$ cat src/rtl/fp_pkg.sv
// Shared widths, defaults and FSM state type for the FP operand aligner.
package fp_pkg;

  localparam int EXP_W         = 8;
  localparam int FRAC_W        = 24;
  localparam int GRS_W         = 3;
  localparam int ALIGN_W       = 27;
  localparam int MAX_SHIFT_DEF = 27;

  typedef enum logic [1:0] {
    IDLE  = 2'd0,
    SHIFT = 2'd1,
    DONE  = 2'd2
  } state_t;

endpackage

$ cat src/rtl/shr_sticky.sv
// One alignment step: right-shift the GRS-extended fraction by 0..STEP bits.
// With ALIGN_STICKY_EN defined, bits leaving or landing at bit 0 are OR-ed into sticky.
module shr_sticky
  import fp_pkg::*;
#(
  parameter int STEP = 1
) (
  input  logic [ALIGN_W-1:0] r_in,
  input  logic [3:0]         amt,
  output logic [ALIGN_W-1:0] r_out
);

`ifdef ALIGN_STICKY_EN
  logic [ALIGN_W-1:0] shifted;
  logic               sticky;

  always_comb begin
    shifted = r_in >> amt;
    sticky  = r_in[0];
    for (int i = 1; i <= STEP; i++) begin
      if (4'(i) <= amt) sticky = sticky | r_in[i];
    end
    r_out = {shifted[ALIGN_W-1:1], sticky};
  end
`else
  // Truncation: anything reaching bit 0 is dropped.
  always_comb begin
    r_out = (r_in >> amt) & ~ALIGN_W'(1);
  end
`endif

endmodule

$ cat src/rtl/fp_align_shift.sv
// Iterative right-shift aligner for the FP adder path, STEP bits per cycle.
// Optional sticky accumulation is enabled by defining ALIGN_STICKY_EN.
module fp_align_shift
  import fp_pkg::*;
#(
  parameter int STEP      = 1,
  parameter int MAX_SHIFT = MAX_SHIFT_DEF
) (
  input  logic                clk,
  input  logic                rst,
  input  logic                in_valid,
  output logic                in_ready,
  input  logic [EXP_W-1:0]    exp_in,
  input  logic [EXP_W-1:0]    exp_target,
  input  logic [FRAC_W-1:0]   frac_in,
  output logic                out_valid,
  input  logic                out_ready,
  output logic [EXP_W-1:0]    exp_out,
  output logic [ALIGN_W-1:0]  frac_out,
  output logic                err
);

  // Handshake: a transfer happens on a rising edge where valid && ready are both 1.
  // in_ready is high only in IDLE and out_valid only in DONE, so an output
  // handshake and a new accept can never share a cycle.

  state_t             state_q, state_d;
  logic [ALIGN_W-1:0] r_q, r_d;
  logic [8:0]         cnt_q, cnt_d;
  logic [EXP_W-1:0]   exp_q, exp_d;
  logic               err_q, err_d;

  logic [8:0]         diff;
  logic [3:0]         k;
  logic [ALIGN_W-1:0] r_shr;

  // 9-bit difference: bit 8 set means exp_in is above the target.
  assign diff = {1'b0, exp_target} - {1'b0, exp_in};
  assign k    = (cnt_q < 9'(STEP)) ? cnt_q[3:0] : 4'(STEP);

  shr_sticky #(
    .STEP (STEP)
  ) u_shr (
    .r_in  (r_q),
    .amt   (k),
    .r_out (r_shr)
  );

  always_comb begin
    state_d = state_q;
    r_d     = r_q;
    cnt_d   = cnt_q;
    exp_d   = exp_q;
    err_d   = err_q;
    case (state_q)
      IDLE: begin
        if (in_valid) begin
          r_d   = {frac_in, 3'b000};
          err_d = 1'b0;
          exp_d = exp_target;
          if (diff[8]) begin
            err_d   = 1'b1;
            exp_d   = exp_in;
            cnt_d   = '0;
            state_d = DONE;
          end else begin
            cnt_d   = (diff >= 9'(MAX_SHIFT)) ? 9'(MAX_SHIFT) : diff;
            state_d = (diff == 9'd0) ? DONE : SHIFT;
          end
        end
      end
      SHIFT: begin
        r_d   = r_shr;
        cnt_d = cnt_q - {5'b0, k};
        if (cnt_q == {5'b0, k}) state_d = DONE;
      end
      DONE: begin
        if (out_ready) state_d = IDLE;
      end
      default: state_d = IDLE;
    endcase
  end

  always_ff @(posedge clk) begin
    if (rst) begin
      state_q <= IDLE;
      r_q     <= '0;
      cnt_q   <= '0;
      exp_q   <= '0;
      err_q   <= 1'b0;
    end else begin
      state_q <= state_d;
      r_q     <= r_d;
      cnt_q   <= cnt_d;
      exp_q   <= exp_d;
      err_q   <= err_d;
    end
  end

  assign in_ready  = (state_q == IDLE);
  assign out_valid = (state_q == DONE);
  assign frac_out  = out_valid ? r_q : '0;
  assign exp_out   = exp_q;
  assign err       = err_q;

endmodule

$ cat config.mk
export PLATFORM = asap7
export DESIGN_NAME = fp_align_shift
export DESIGN_NICKNAME = d
export VERILOG_FILES = /design/src/rtl/fp_pkg.sv /design/src/rtl/shr_sticky.sv /design/src/rtl/fp_align_shift.sv
export SDC_FILE = /design/constraint.sdc
export NUM_CORES = 1
export LEC_CHECK = 0
export ABC_AREA = 1
export BUFFER_PORTS_ARGS = -buffer_cell BUFx4_ASAP7_75t_R
export CAP_MARGIN = 10
export CORE_MARGIN = 1
export CORE_UTILIZATION = 38
export CORNER = BC
export DETAILED_ROUTE_END_ITERATION = 16
export PLACE_DENSITY = 0.69
export SYNTH_ARGS = -nofsm -noshare
export SYNTH_HDL_FRONTEND = slang
export SYNTH_SLANG_ARGS = --single-unit
$ cat constraint.sdc
# times in ps, capacitances in fF
create_clock -name clk -period 230 [get_ports clk]
set_input_delay 23 -clock clk [delete_from_list [all_inputs] [get_ports clk]]
set_output_delay 23 -clock clk [all_outputs]
set_load 0.5 [all_outputs]
; ---- Word level (Yosys, flattened, before mapping)
; Index checks and enable logic that the tools add are counted.
[word_totals]
register_bits = 47
latchBits = 0
ramBits = 0
mem_bits_ro = 0
word_cells = 38
n_memories = 0
[classes]
n_addsub = 2
multipliers = 0
div = 0
order_cmp = 2
n_eq_ne = 6
n_shift = 1
n_mux = 16
bitwise_logic = 0
reduce_logical = 6
[op_table]
columns = operator, n
row1 = $mux 27, 2
row2 = $pmux 27 s2, 1
row3 = $shr 27x4->27, 1
row4 = $mux 8, 3
row5 = $pmux 9 s2, 1
row6 = $mux 2, 5
row7 = $eq 9x4->1, 1
row8 = $ge 9x5->1 const B, 1
row9 = $logic_not 9->1, 1
row10 = $lt 9x1->1 const B, 1
row11 = $mux 9, 1
row12 = $sub 8x8->9, 1
row13 = $sub 9x4->9, 1
row14 = $pmux 2 s3, 1
row15 = $mux 4, 1
row16 = $ne 2x2->1 const B, 2
row17 = $reduce_and 2->1, 2
row18 = $reduce_and 3->1, 1
row19 = $eq 2x1->1 const B, 1
row20 = $eq 2x2->1 const B, 1
row21 = $logic_not 2->1, 1
row22 = $ne 2x1->1 const B, 1
row23 = $reduce_bool 2->1, 1
row24 = $mux 1, 1

; ---- Longest topological paths before layout
; Gate-level depths: netlist (run 1).
[logic_depth]
word_depth = 6
mapped_depth = 12
ltp_nobuf = 12

; ---- By module
; Synthesis (run 1) repeated with hierarchy kept, for this count alone.
[hier_totals]
cells_unflattened = 708
hier_area_um2 = 76.924
[modules_own_cells]
columns = module, instances, cells_each, area_per_inst_um2
row1 = fp_align_shift, 1, 448, 48.930
row2 = shr_sticky, 1, 260, 27.994

; ---- Worst setup path after synthesis (run 1)
; No wires, ideal clock.
[synth_timing]
path_type = register -> register
from = register state_q[1]
to = register r_q[18]
setup_time_ps = 15.1
t_arrival_ps = 200.8
required_ps = 214.9
setup_slack_ps = 14.1
path_stages_with_launch = 11
path_buffers = 2
period_less_slack_ps = 215.9
path_cell_list = DFFHQNx1 INVx4 NOR2x2 INVx3 OR2x2 AND3x1 BUFx6f INVx3 BUFx6f OA21x2 OA21x2
[synth_between]
elab_chain_cells = 3
elab_cells_between_ends = 6
[synth_lines]
columns = item, line_no
row1 = start: declaration, fp_align_shift.sv:27  ; state_t state_q, state_d;
row2 = start signal: assignment, fp_align_shift.sv:92  ; state_q <= state_d;
row3 = $eq 2x1->1 or $logic_not 2->1 (tied branches), fp_align_shift.sv:55  ; case (state_q)
row4 = $reduce_bool 2->1 (no source line) or $ne 2x2->1 (tied branches), -
row5 = $reduce_and 2->1 (no source line), -
row6 = end signal: assignment, fp_align_shift.sv:93  ; r_q <= r_d;
row7 = end: declaration, fp_align_shift.sv:28  ; logic [ALIGN_W-1:0] r_q, r_d;
; Several ways; a longest one is shown, not always the timed one.
; A chain may end at the register's enable or synchronous reset.

; ---- Final worst setup path (run 1)
[layout_timing]
from = register state_q[1]
to = output frac_out[14]
[layout_between]
elab_chain_cells = 2
[layout_lines]
columns = item, line_no
row1 = $eq 2x2->1, fp_align_shift.sv:101  ; assign out_valid = (state_q == DONE);
row2 = $mux 27, fp_align_shift.sv:102  ; assign frac_out = out_valid ? r_q : '0;
row3 = end: declaration, fp_align_shift.sv:19  ; output logic [ALIGN_W-1:0] frac_out,
; No other way between the ends.

==> results of run 1 <==
## cell type report
cell class / instances / area, um^2
inverters: 71 / 3.339
fillers: 639 / 60.68
tie cells: 1 / 0.04374
well taps: 80 / 2.333
clock buffers: 7 / 1.021
flip-flops and latches: 46 / 13.41
multi-input cells: 256 / 27.37
clock inverters: 1 / 0.07290
repair buffers: 102 / 10.12
## sequential cells by signal (all words and copies together) (netlist names)
name,count
r_q,26
cnt_q,9
exp_out,8
state_q,2
err,1
## stage by stage
| step | worst slack [ps] | instance area [um^2] |
|---|---|---|
| finish | 19.07 | 57.71 |
| global placement | -1.507 | 56.47 |
| CTS | 19.52 | 57.71 |
| detailed placement | -5.427 | 56.47 |
| global route | 12.49 | 57.71 |
| floorplan | 14.14 | 45.99 |
## Yosys cell counts, types with 4 or more instances
library cell and number:
NAND2x1 33, AOI21x1 11, OA21x2 53, INVx1 63, AO22x1 25, OAI21x1 13, AND2x2 6, BUFx6f 4
AO21x1 11, OR2x2 4, BUFx2 17, NOR2x1 22, DFFHQNx1 46, AO32x1 7, AND3x1 36, XOR2x2 10
## worst max-delay path: stages, from the launching register on
cell and delay [ps]:
DFFHQNx1 55, INVx4 11, BUFx3 27, AND3x1 24
BUFx4 18
## per-layer routing
| metal | up-vias | global-route usage [%] | part of all wire, % |
|---|---|---|---|
| M1 | 1483 | - | - |
| M2 | 1864 | 15.73 | 40 |
| M3 | 169 | 13.92 | 47 |
| M4 | 30 | 2.704 | 10 |
| M5 | 0 | 1.878 | 2.8 |
| M6 | 0 | 0 | 0 |
| M7 | - | 0 | 0 |
## power groups by stage
stage	registers [mW]	logic, mW	clock network (mW)
5_1_grt	0.582	1.07	0.235
3_3_place_gp	0.590	1.01	0
6_report	0.576	1.02	0.223
3_5_place_dp	0.591	1.02	0
2_1_floorplan	0.593	0.829	0
4_1_cts	0.576	1.02	0.227
## worst paths after layout
check	cells after the start	endpoint	startpoint	slack, ps
max	4	frac_out[14]	state_q[1]$_SDFFE_PP0P_	19
min	3	cnt_q[7]$_SDFFE_PP0P_	rst	6
max reg2reg	9	r_q[22]$_SDFFE_PP0P_	state_q[1]$_SDFFE_PP0P_	24
min reg2reg	2	exp_out[1]$_SDFFE_PP0P_	exp_out[1]$_SDFFE_PP0P_	43
## logic make-up after synthesis
group	Yosys count
flip-flops	46
adder cells (fa/ha/maj)	1
AND/OR/NAND/NOR	116
other	1
AO/OA/AOI/OAI	126
buffers and inverters	92
XOR/XNOR	13
==> flow_summary.toml, run 1 <==
[outcome]
status = "complete, no violations"

[cells_and_area]
n_antenna_cell = 0
utilization_pct = 48.74
final_cells = 564
layout.nets = 528
final_common_cell = "BUFx4"
layout_common_cells = "85 x BUFx4, 63 x INVx1, 53 x OA21x2"
syn2layout_area_growth_pct = 25.49
drive_gt1_share_pct = 42.15

[route]
wl_per_cell_um = 1.665
wl_m4_um = 96
drt_iter0_drc = 33
avgViaCountPerCell = 6.287
drtAntennaViolNets = 0
m2_length_um = 378
drc = 0
m3_length_um = 437
drt-total-wl_um = 939
firstDrtPassIters = 3
vias = 3546

[floorplanning]
boundaryPins = 82
die_y_um = 13
initial_core_util_pct = 38.84
dieArea_um2 = 169.0
die_w_um = 13
num_rows = 40
core_um2 = 118.4

[power]
p_sw_mw = 0.6699
clockPowerShare_pct = 12.3
swShare_pct = 36.87
p_int_mw = 1.147
p_per_area_mw_per_mm2 = 31480
ir_worst_vdd_mv = 14.84
comb_power_share_pct = 56.0
power.total_mw = 1.817
pwr-share-seq_pct = 31.7
p_leak_nw = 36.38

[clocking]
post-cts-setup-buffers = 0
holdBufCountCts = 2
cts_sinks = 46
clockRootBuffer = "BUFx4"
clkSlewWorstSetupHoldPaths_ps = 20
clk_latency_ps = 44
cts_buffer_depth = 2
numCtsBuffers = 5
cts_tree = "done"
h-tree-depth = 2
cts_resized = 0

[sta]
post-route-min-period_ps = 210.9
clock_skew_ps = 2.701
setup_viol = 0
fmax_mhz = 4741
rsz0062_at_grt = "no"
tightest_slew_ps = 59.79
slew_violations = 0
hold_viol = 0
fin_tns_setup_ps = 0
fin_crit_sh_pct = 91.71
relSlewSlack_pct = 81.32
worst_hold_slack_ps = 6.298

[synth]
syn_inst = 395
synth_compound_area_share_pct = 30.69
yosysTopAreaCell = "DFFHQNx1"
synthAdderAreaFrac_pct = 0.4439
synth_comb_area_leader = "compound AO/OA/AOI/OAI gates"
ys_ff_latch = 46
synth_async_sr_flop_share_pct = 0
synthSimpleGateAreaFrac_pct = 23.84
synth_top_cell_area_share_pct = 29.17
ys_top_cells_by_area = "DFFHQNx1 29%, OA21x2 12%, AO22x1 7.1%, AND3x1 6.8%, NAND2x1 6.3%"
ys_seq_area_share_pct = 29.17
synth_area_um2 = 45.99
yosys_most_used_dff = "DFFHQNx1"
post_synth.cell_area_avg_um2 = 0.1164
yosys_warnings = 1
synth.distinct_cells = 31
synth-xor-area-share_pct = 4.534
synth_nets = 440

[place]
dp_hpwl_um = 741.4
portBuffers = 80
dp_cells = 554
place_congestion = 0.5538

[critical_path]
crit_type = "flop to primary output"
worstPathArrival_ps = 188
cp.required_ps = 207
cp-start-kind = "flop"
cp_max_fo = 27
end_kind = "primary output"

[hold_path]
hp-class = "primary input to flop"

[global_route]
grt_pass1_vias = 3519
grt_pass1_wl_um = 1567
grt_usage_pct = 7.014
grt_max_degree = 30
grt_overflow_total = 0

[job]
cap_violations = 0
No activity file was read; power rests on OpenSTA's default activity.
==> inputs of run 2 (changes only) <==
--- a/config.mk
+++ b/config.mk
@@ -8,11 +8,13 @@
 export ABC_AREA = 1
 export BUFFER_PORTS_ARGS = -buffer_cell BUFx4_ASAP7_75t_R
 export CAP_MARGIN = 10
+export CORE_ASPECT_RATIO = 1.5
 export CORE_MARGIN = 1
 export CORE_UTILIZATION = 38
 export CORNER = BC
+export CTS_BUF_LIST = BUFx16f_ASAP7_75t_R
 export DETAILED_ROUTE_END_ITERATION = 16
-export PLACE_DENSITY = 0.69
+export PLACE_DENSITY_LB_ADDON = 0.12
 export SYNTH_ARGS = -nofsm -noshare
 export SYNTH_HDL_FRONTEND = slang
 export SYNTH_SLANG_ARGS = --single-unit
==> run 2 against run 1 <==
  * Worst hold slack better by 0.64 ps
  * Register-to-register slack worse by 4 ps
  * Global-route usage increased by 0.36 points
  * Maximum frequency up 0.64%
  * Flip-flop and latch count did not move
  * Via count is 1.8% higher
  * Largest cell class unchanged
==> flow_summary.toml, run 2 (same netlist as run 1, synthesis figures left out) <==
[route]
vias = 3610
drt-total-wl_um = 1002
drt_iter0_drc = 60
drtAntennaViolNets = 0
drc = 0
avgViaCountPerCell = 6.213
wl_per_cell_um = 1.725
firstDrtPassIters = 2

[place]
dp_cells = 573
place_congestion = 0.5251
portBuffers = 80
dp_slack_ps = -8.058
placed_area_um2 = 57.14
dp_hpwl_um = 769.7

[sta]
post-route-min-period_ps = 209.6
relSlewSlack_pct = 80.69
hold_viol = 0
slew_violations = 0
tightest_slew_ps = 61.80
rsz0062_at_grt = "no"
worst_hold_slack_ps = 6.935
fmax_mhz = 4771
clock_skew_ps = 1.934
fin_crit_sh_pct = 91.13
setup_viol = 0
fin_tns_setup_ps = 0
worst_slack_ps = 20.41

[clocking]
clk_latency_ps = 32
h-tree-depth = 2
cts_resized = 0
cts_tree = "done"
post-cts-setup-buffers = 0
clockRootBuffer = "BUFx16f"
clkSlewWorstSetupHoldPaths_ps = 9
cts_buffer_depth = 2
holdBufCountCts = 0
numCtsBuffers = 5
cts_sinks = 46

[critical_path]
crit_type = "flop to flop"
crit_start = "state_q[1]$_SDFFE_PP0P_"
cpPeakStageDelay_ps = 54
reg2reg_slack_ps = 20
cp_max_fo = 19
end_kind = "flop"
rr_worst_depth = 9
crit_path_cell_trace = "INVx4 > NOR2x2 > INVx3 > OR2x2 > AND2x2 > INVx1 > BUFx6f > AO22x1 > OA21x2"
worstPathArrival_ps = 232
reg2reg_from = "state_q[1]$_SDFFE_PP0P_"
worstReg2RegEnd = "r_q[14]$_SDFFE_PP0P_"
cp.required_ps = 252
cp-start-kind = "flop"
critPathTopFamily = "buffers and inverters"
worst-path-stages = 9
cp.buffers_inverters = 4
cp_slowest_cell = "DFFHQNx1"

[global_route]
grt.m3_usage_pct = 16.39
grt_pass1_vias = 3587
grt_pass1_wl_um = 1662
gr-usage-m2_pct = 14.38
use_m4_pct = 1.885
grt_usage_pct = 7.371
top_usage_layer = "M3"
grt_overflow_total = 0
grt_max_degree = 30

[cells_and_area]
final_cell_area_um2 = 58.90
utilization_pct = 49.97
regMostFlops = "r_q"
final_common_cell = "BUFx4"
layout.nets = 527
final_cells = 581
drive_gt1_share_pct = 41.82
largest_register_ffs = 26
syn2layout_area_growth_pct = 28.09
n_antenna_cell = 0
layout_common_cells = "80 x BUFx4, 64 x INVx1, 53 x OA21x2"

[floorplanning]
num_rows = 49
boundaryPins = 82
core_um2 = 117.9
die_y_um = 15.47
dieArea_um2 = 169.9
die_w_um = 10.98
initial_core_util_pct = 39.01

[hold_path]
holdPathStages = 2
hp-start = "rst"
holdPathEnd = "cnt_q[7]$_SDFFE_PP0P_"
hp-class = "primary input to flop"

[power]
p_per_area_mw_per_mm2 = 32870
p_leak_nw = 37.22
power.total_mw = 1.936
ir_worst_vdd_mv = 8.114

[outcome]
status = "complete, no violations"

[job]
cap_violations = 0
-- run 2: cell type report --
type | instances | area [um^2]
clock inverters | 3 | 0.1604
multi-input cells | 256 | 27.37
well taps | 98 | 2.858
repair buffers | 101 | 10.12
tie cells | 1 | 0.04374
clock buffers | 5 | 1.604
inverters | 71 | 3.339
fillers | 685 | 58.98
flip-flops and latches | 46 | 13.41
-- run 2: how the worst max path moves through the flow --
stage | slack [ps] | end
floorplan | 14 | r_q[18]$_SDFFE_PP0P_
global placement | -7 | exp_out[5]$_SDFFE_PP0P_
detailed placement | -8 | exp_out[6]$_SDFFE_PP0P_
CTS | 22 | r_q[12]$_SDFFE_PP0P_
global route | 14 | r_q[12]$_SDFFE_PP0P_
finish | 20 | r_q[14]$_SDFFE_PP0P_
-- run 2: layer usage --
layer / vias up / routed length (um)
M4: 42 / 65
M2: 1930 / 359
M3: 157 / 530
M1: 1481 / -
M5: 0 / 46
M7: - / 0
M6: 0 / 0
-- run 2: report_power, final --
group / switching (mW) / total [mW] / leakage, nW / internal (mW)
logic: 0.521 / 1.03 / 28.1 / 0.505
clock network: 0.123 / 0.325 / 1.71 / 0.202
registers: 0.0543 / 0.585 / 7.43 / 0.530
==> inputs of run 3 (changes only) <==
--- a/config.mk
+++ b/config.mk
@@ -10,10 +10,11 @@
 export CAP_MARGIN = 10
 export CORE_ASPECT_RATIO = 1.5
 export CORE_MARGIN = 1
-export CORE_UTILIZATION = 38
+export CORE_UTILIZATION = 55
 export CORNER = BC
 export CTS_BUF_LIST = BUFx16f_ASAP7_75t_R
 export DETAILED_ROUTE_END_ITERATION = 16
+export GPL_TIMING_DRIVEN = 0
 export PLACE_DENSITY_LB_ADDON = 0.12
 export SYNTH_ARGS = -nofsm -noshare
 export SYNTH_HDL_FRONTEND = slang
==> run 3 against run 2 <==
  * Final area is essentially flat
  * Worst setup slack lost 11 ps
  * Die area shrank 26%
  * Flip-flop and latch count is the same
  * Utilization grew 22 points
  * Clock skew grew 0.66 ps
  * Cell count shrank 2.8%
  * Sequential power is essentially flat
  * Maximum frequency shrank 4.8%
  * Critical path type unchanged
==> flow_summary.toml, run 3 (same netlist as run 1, synthesis figures left out) <==
[cells_and_area]
final_common_cell = "BUFx4"
n_antenna_cell = 0
seqCellArea_um2 = 13.43
syn2layout_area_growth_pct = 28.00
largest_register_ffs = 26
drive_gt1_share_pct = 42.24
utilization_pct = 71.87
fillers = 445
layout.nets = 527
final_cell_area_um2 = 58.86
layout_common_cells = "79 x BUFx4, 63 x INVx1, 53 x OA21x2"
multi_input_area_um2 = 27.37
regMostFlops = "r_q"

[critical_path]
cp_max_fo = 10
cp.required_ps = 253
end_kind = "flop"
worstPathArrival_ps = 243
crit_type = "flop to flop"
cp-start-kind = "flop"
crit_path_cell_trace = "INVx4 > NOR2x2 > INVx3 > OR2x2 > AND3x1 > BUFx6f > INVx3 > BUFx6f > OA21x2 > OA21x2"
cp_slowest_cell = "DFFHQNx2"
cpPeakStageDelay_ps = 46
critPathTopFamily = "buffers and inverters"
cp.buffers_inverters = 5

[floorplanning]
core_um2 = 81.90
die_y_um = 13.20
num_rows = 41
boundaryPins = 82
dieArea_um2 = 124.9
die_w_um = 9.465
initial_core_util_pct = 56.15

[job]
cap_violations = 0

[route]
vias = 3539
wl_m4_um = 78
avgViaCountPerCell = 6.264
m3_length_um = 501
firstDrtPassIters = 4
wl_per_cell_um = 1.657
drt-total-wl_um = 936
drc = 0
drtAntennaViolNets = 0
drt_iter0_drc = 50
m2_length_um = 313

[place]
dp_hpwl_um = 749
placed_area_um2 = 56.44
place_congestion = 0.5417
portBuffers = 79

[outcome]
status = "complete, no violations"

[power]
power.total_mw = 2.037
p_per_area_mw_per_mm2 = 34620
p_leak_nw = 37.54
ir_worst_vdd_mv = 10.78

[sta]
fin_tns_setup_ps = 0
post-route-min-period_ps = 220.1
fin_crit_sh_pct = 95.71
fmax_mhz = 4543
worst_hold_slack_ps = 7.243
slew_violations = 0
clock_skew_ps = 2.594
setup_viol = 0
rsz0062_at_grt = "no"
tightest_slew_ps = 60.38
hold_viol = 0
relSlewSlack_pct = 81.13

[global_route]
grt_pass1_vias = 3501
grt_max_degree = 16
grt_overflow_total = 0
grt_pass1_wl_um = 1560
grt_usage_pct = 9.517

[clocking]
clkSlewWorstSetupHoldPaths_ps = 10
clockRootBuffer = "BUFx16f"
cts_buffer_depth = 2
numCtsBuffers = 5
cts_sinks = 46
cts_tree = "done"
clk_latency_ps = 33
h-tree-depth = 2

[hold_path]
hp-class = "primary input to flop"
run 3: changes by cell type in the layout (fill, tap and decap cells not counted), sizes merged:
cell  before  now
INV       74   72
BUF      106  108
run 3: layout make-up:
type                            count  area share, %
Multi-Input combinational cell    256          46.49
Sequential cell                    46          22.81
Timing Repair Buffer               80          13.85
Inverter                           71          5.673
Tap cell                           82          4.062
Clock buffer                        7          3.815
Buffer                             21          3.096
Clock inverter                      1         0.1239
Tie cell                            1        0.07431
run 3: per-stage QoR:
stage	setup WS (ps)	cells
2_1_floorplan	14.14	395
3_3_place_gp	-17.90	556
3_5_place_dp	-18.47	556
4_1_cts	3.845	564
5_1_grt	2.315	565
6_report	9.862	565
run 3: what timing repair did:
action                                  in CTS  in global routing
hold buffers                                 0                  0
setup buffers                                0                  1
resized for setup                            1                  0
endpoints found under the setup margin      14                 20
run 3: path summary, 6_finish.rpt:
| kind | startpoint | end | slack (ps) | cells after the start |
|---|---|---|---|---|
| worst max register to register | state_q[1]$_SDFFE_PP0P_ | r_q[18]$_SDFFE_PP0P_ | 10 | 10 |
| worst max-delay path | state_q[1]$_SDFFE_PP0P_ | r_q[18]$_SDFFE_PP0P_ | 10 | 10 |
| worst min register to register | exp_out[4]$_SDFFE_PP0P_ | exp_out[4]$_SDFFE_PP0P_ | 43 | 2 |
| worst min-delay path | rst | cnt_q[7]$_SDFFE_PP0P_ | 7 | 2 |
run 3: routing by layer:
layer	share of wire, %	up-vias	GRT usage [%]
M2	33	1844	18.29
M5	4.6	0	3.793
M4	8.3	43	3.090
M7	0	-	0
M6	0	0	0
M1	-	1481	-
M3	54	171	20.92
run 3: power breakdown:
group	internal, mW	leakage [nW]	total, mW	switching (mW)
Combinational	0.519	27.7	1.04	0.521
Sequential	0.531	7.47	0.588	0.0574
Clock	0.278	2.33	0.409	0.131
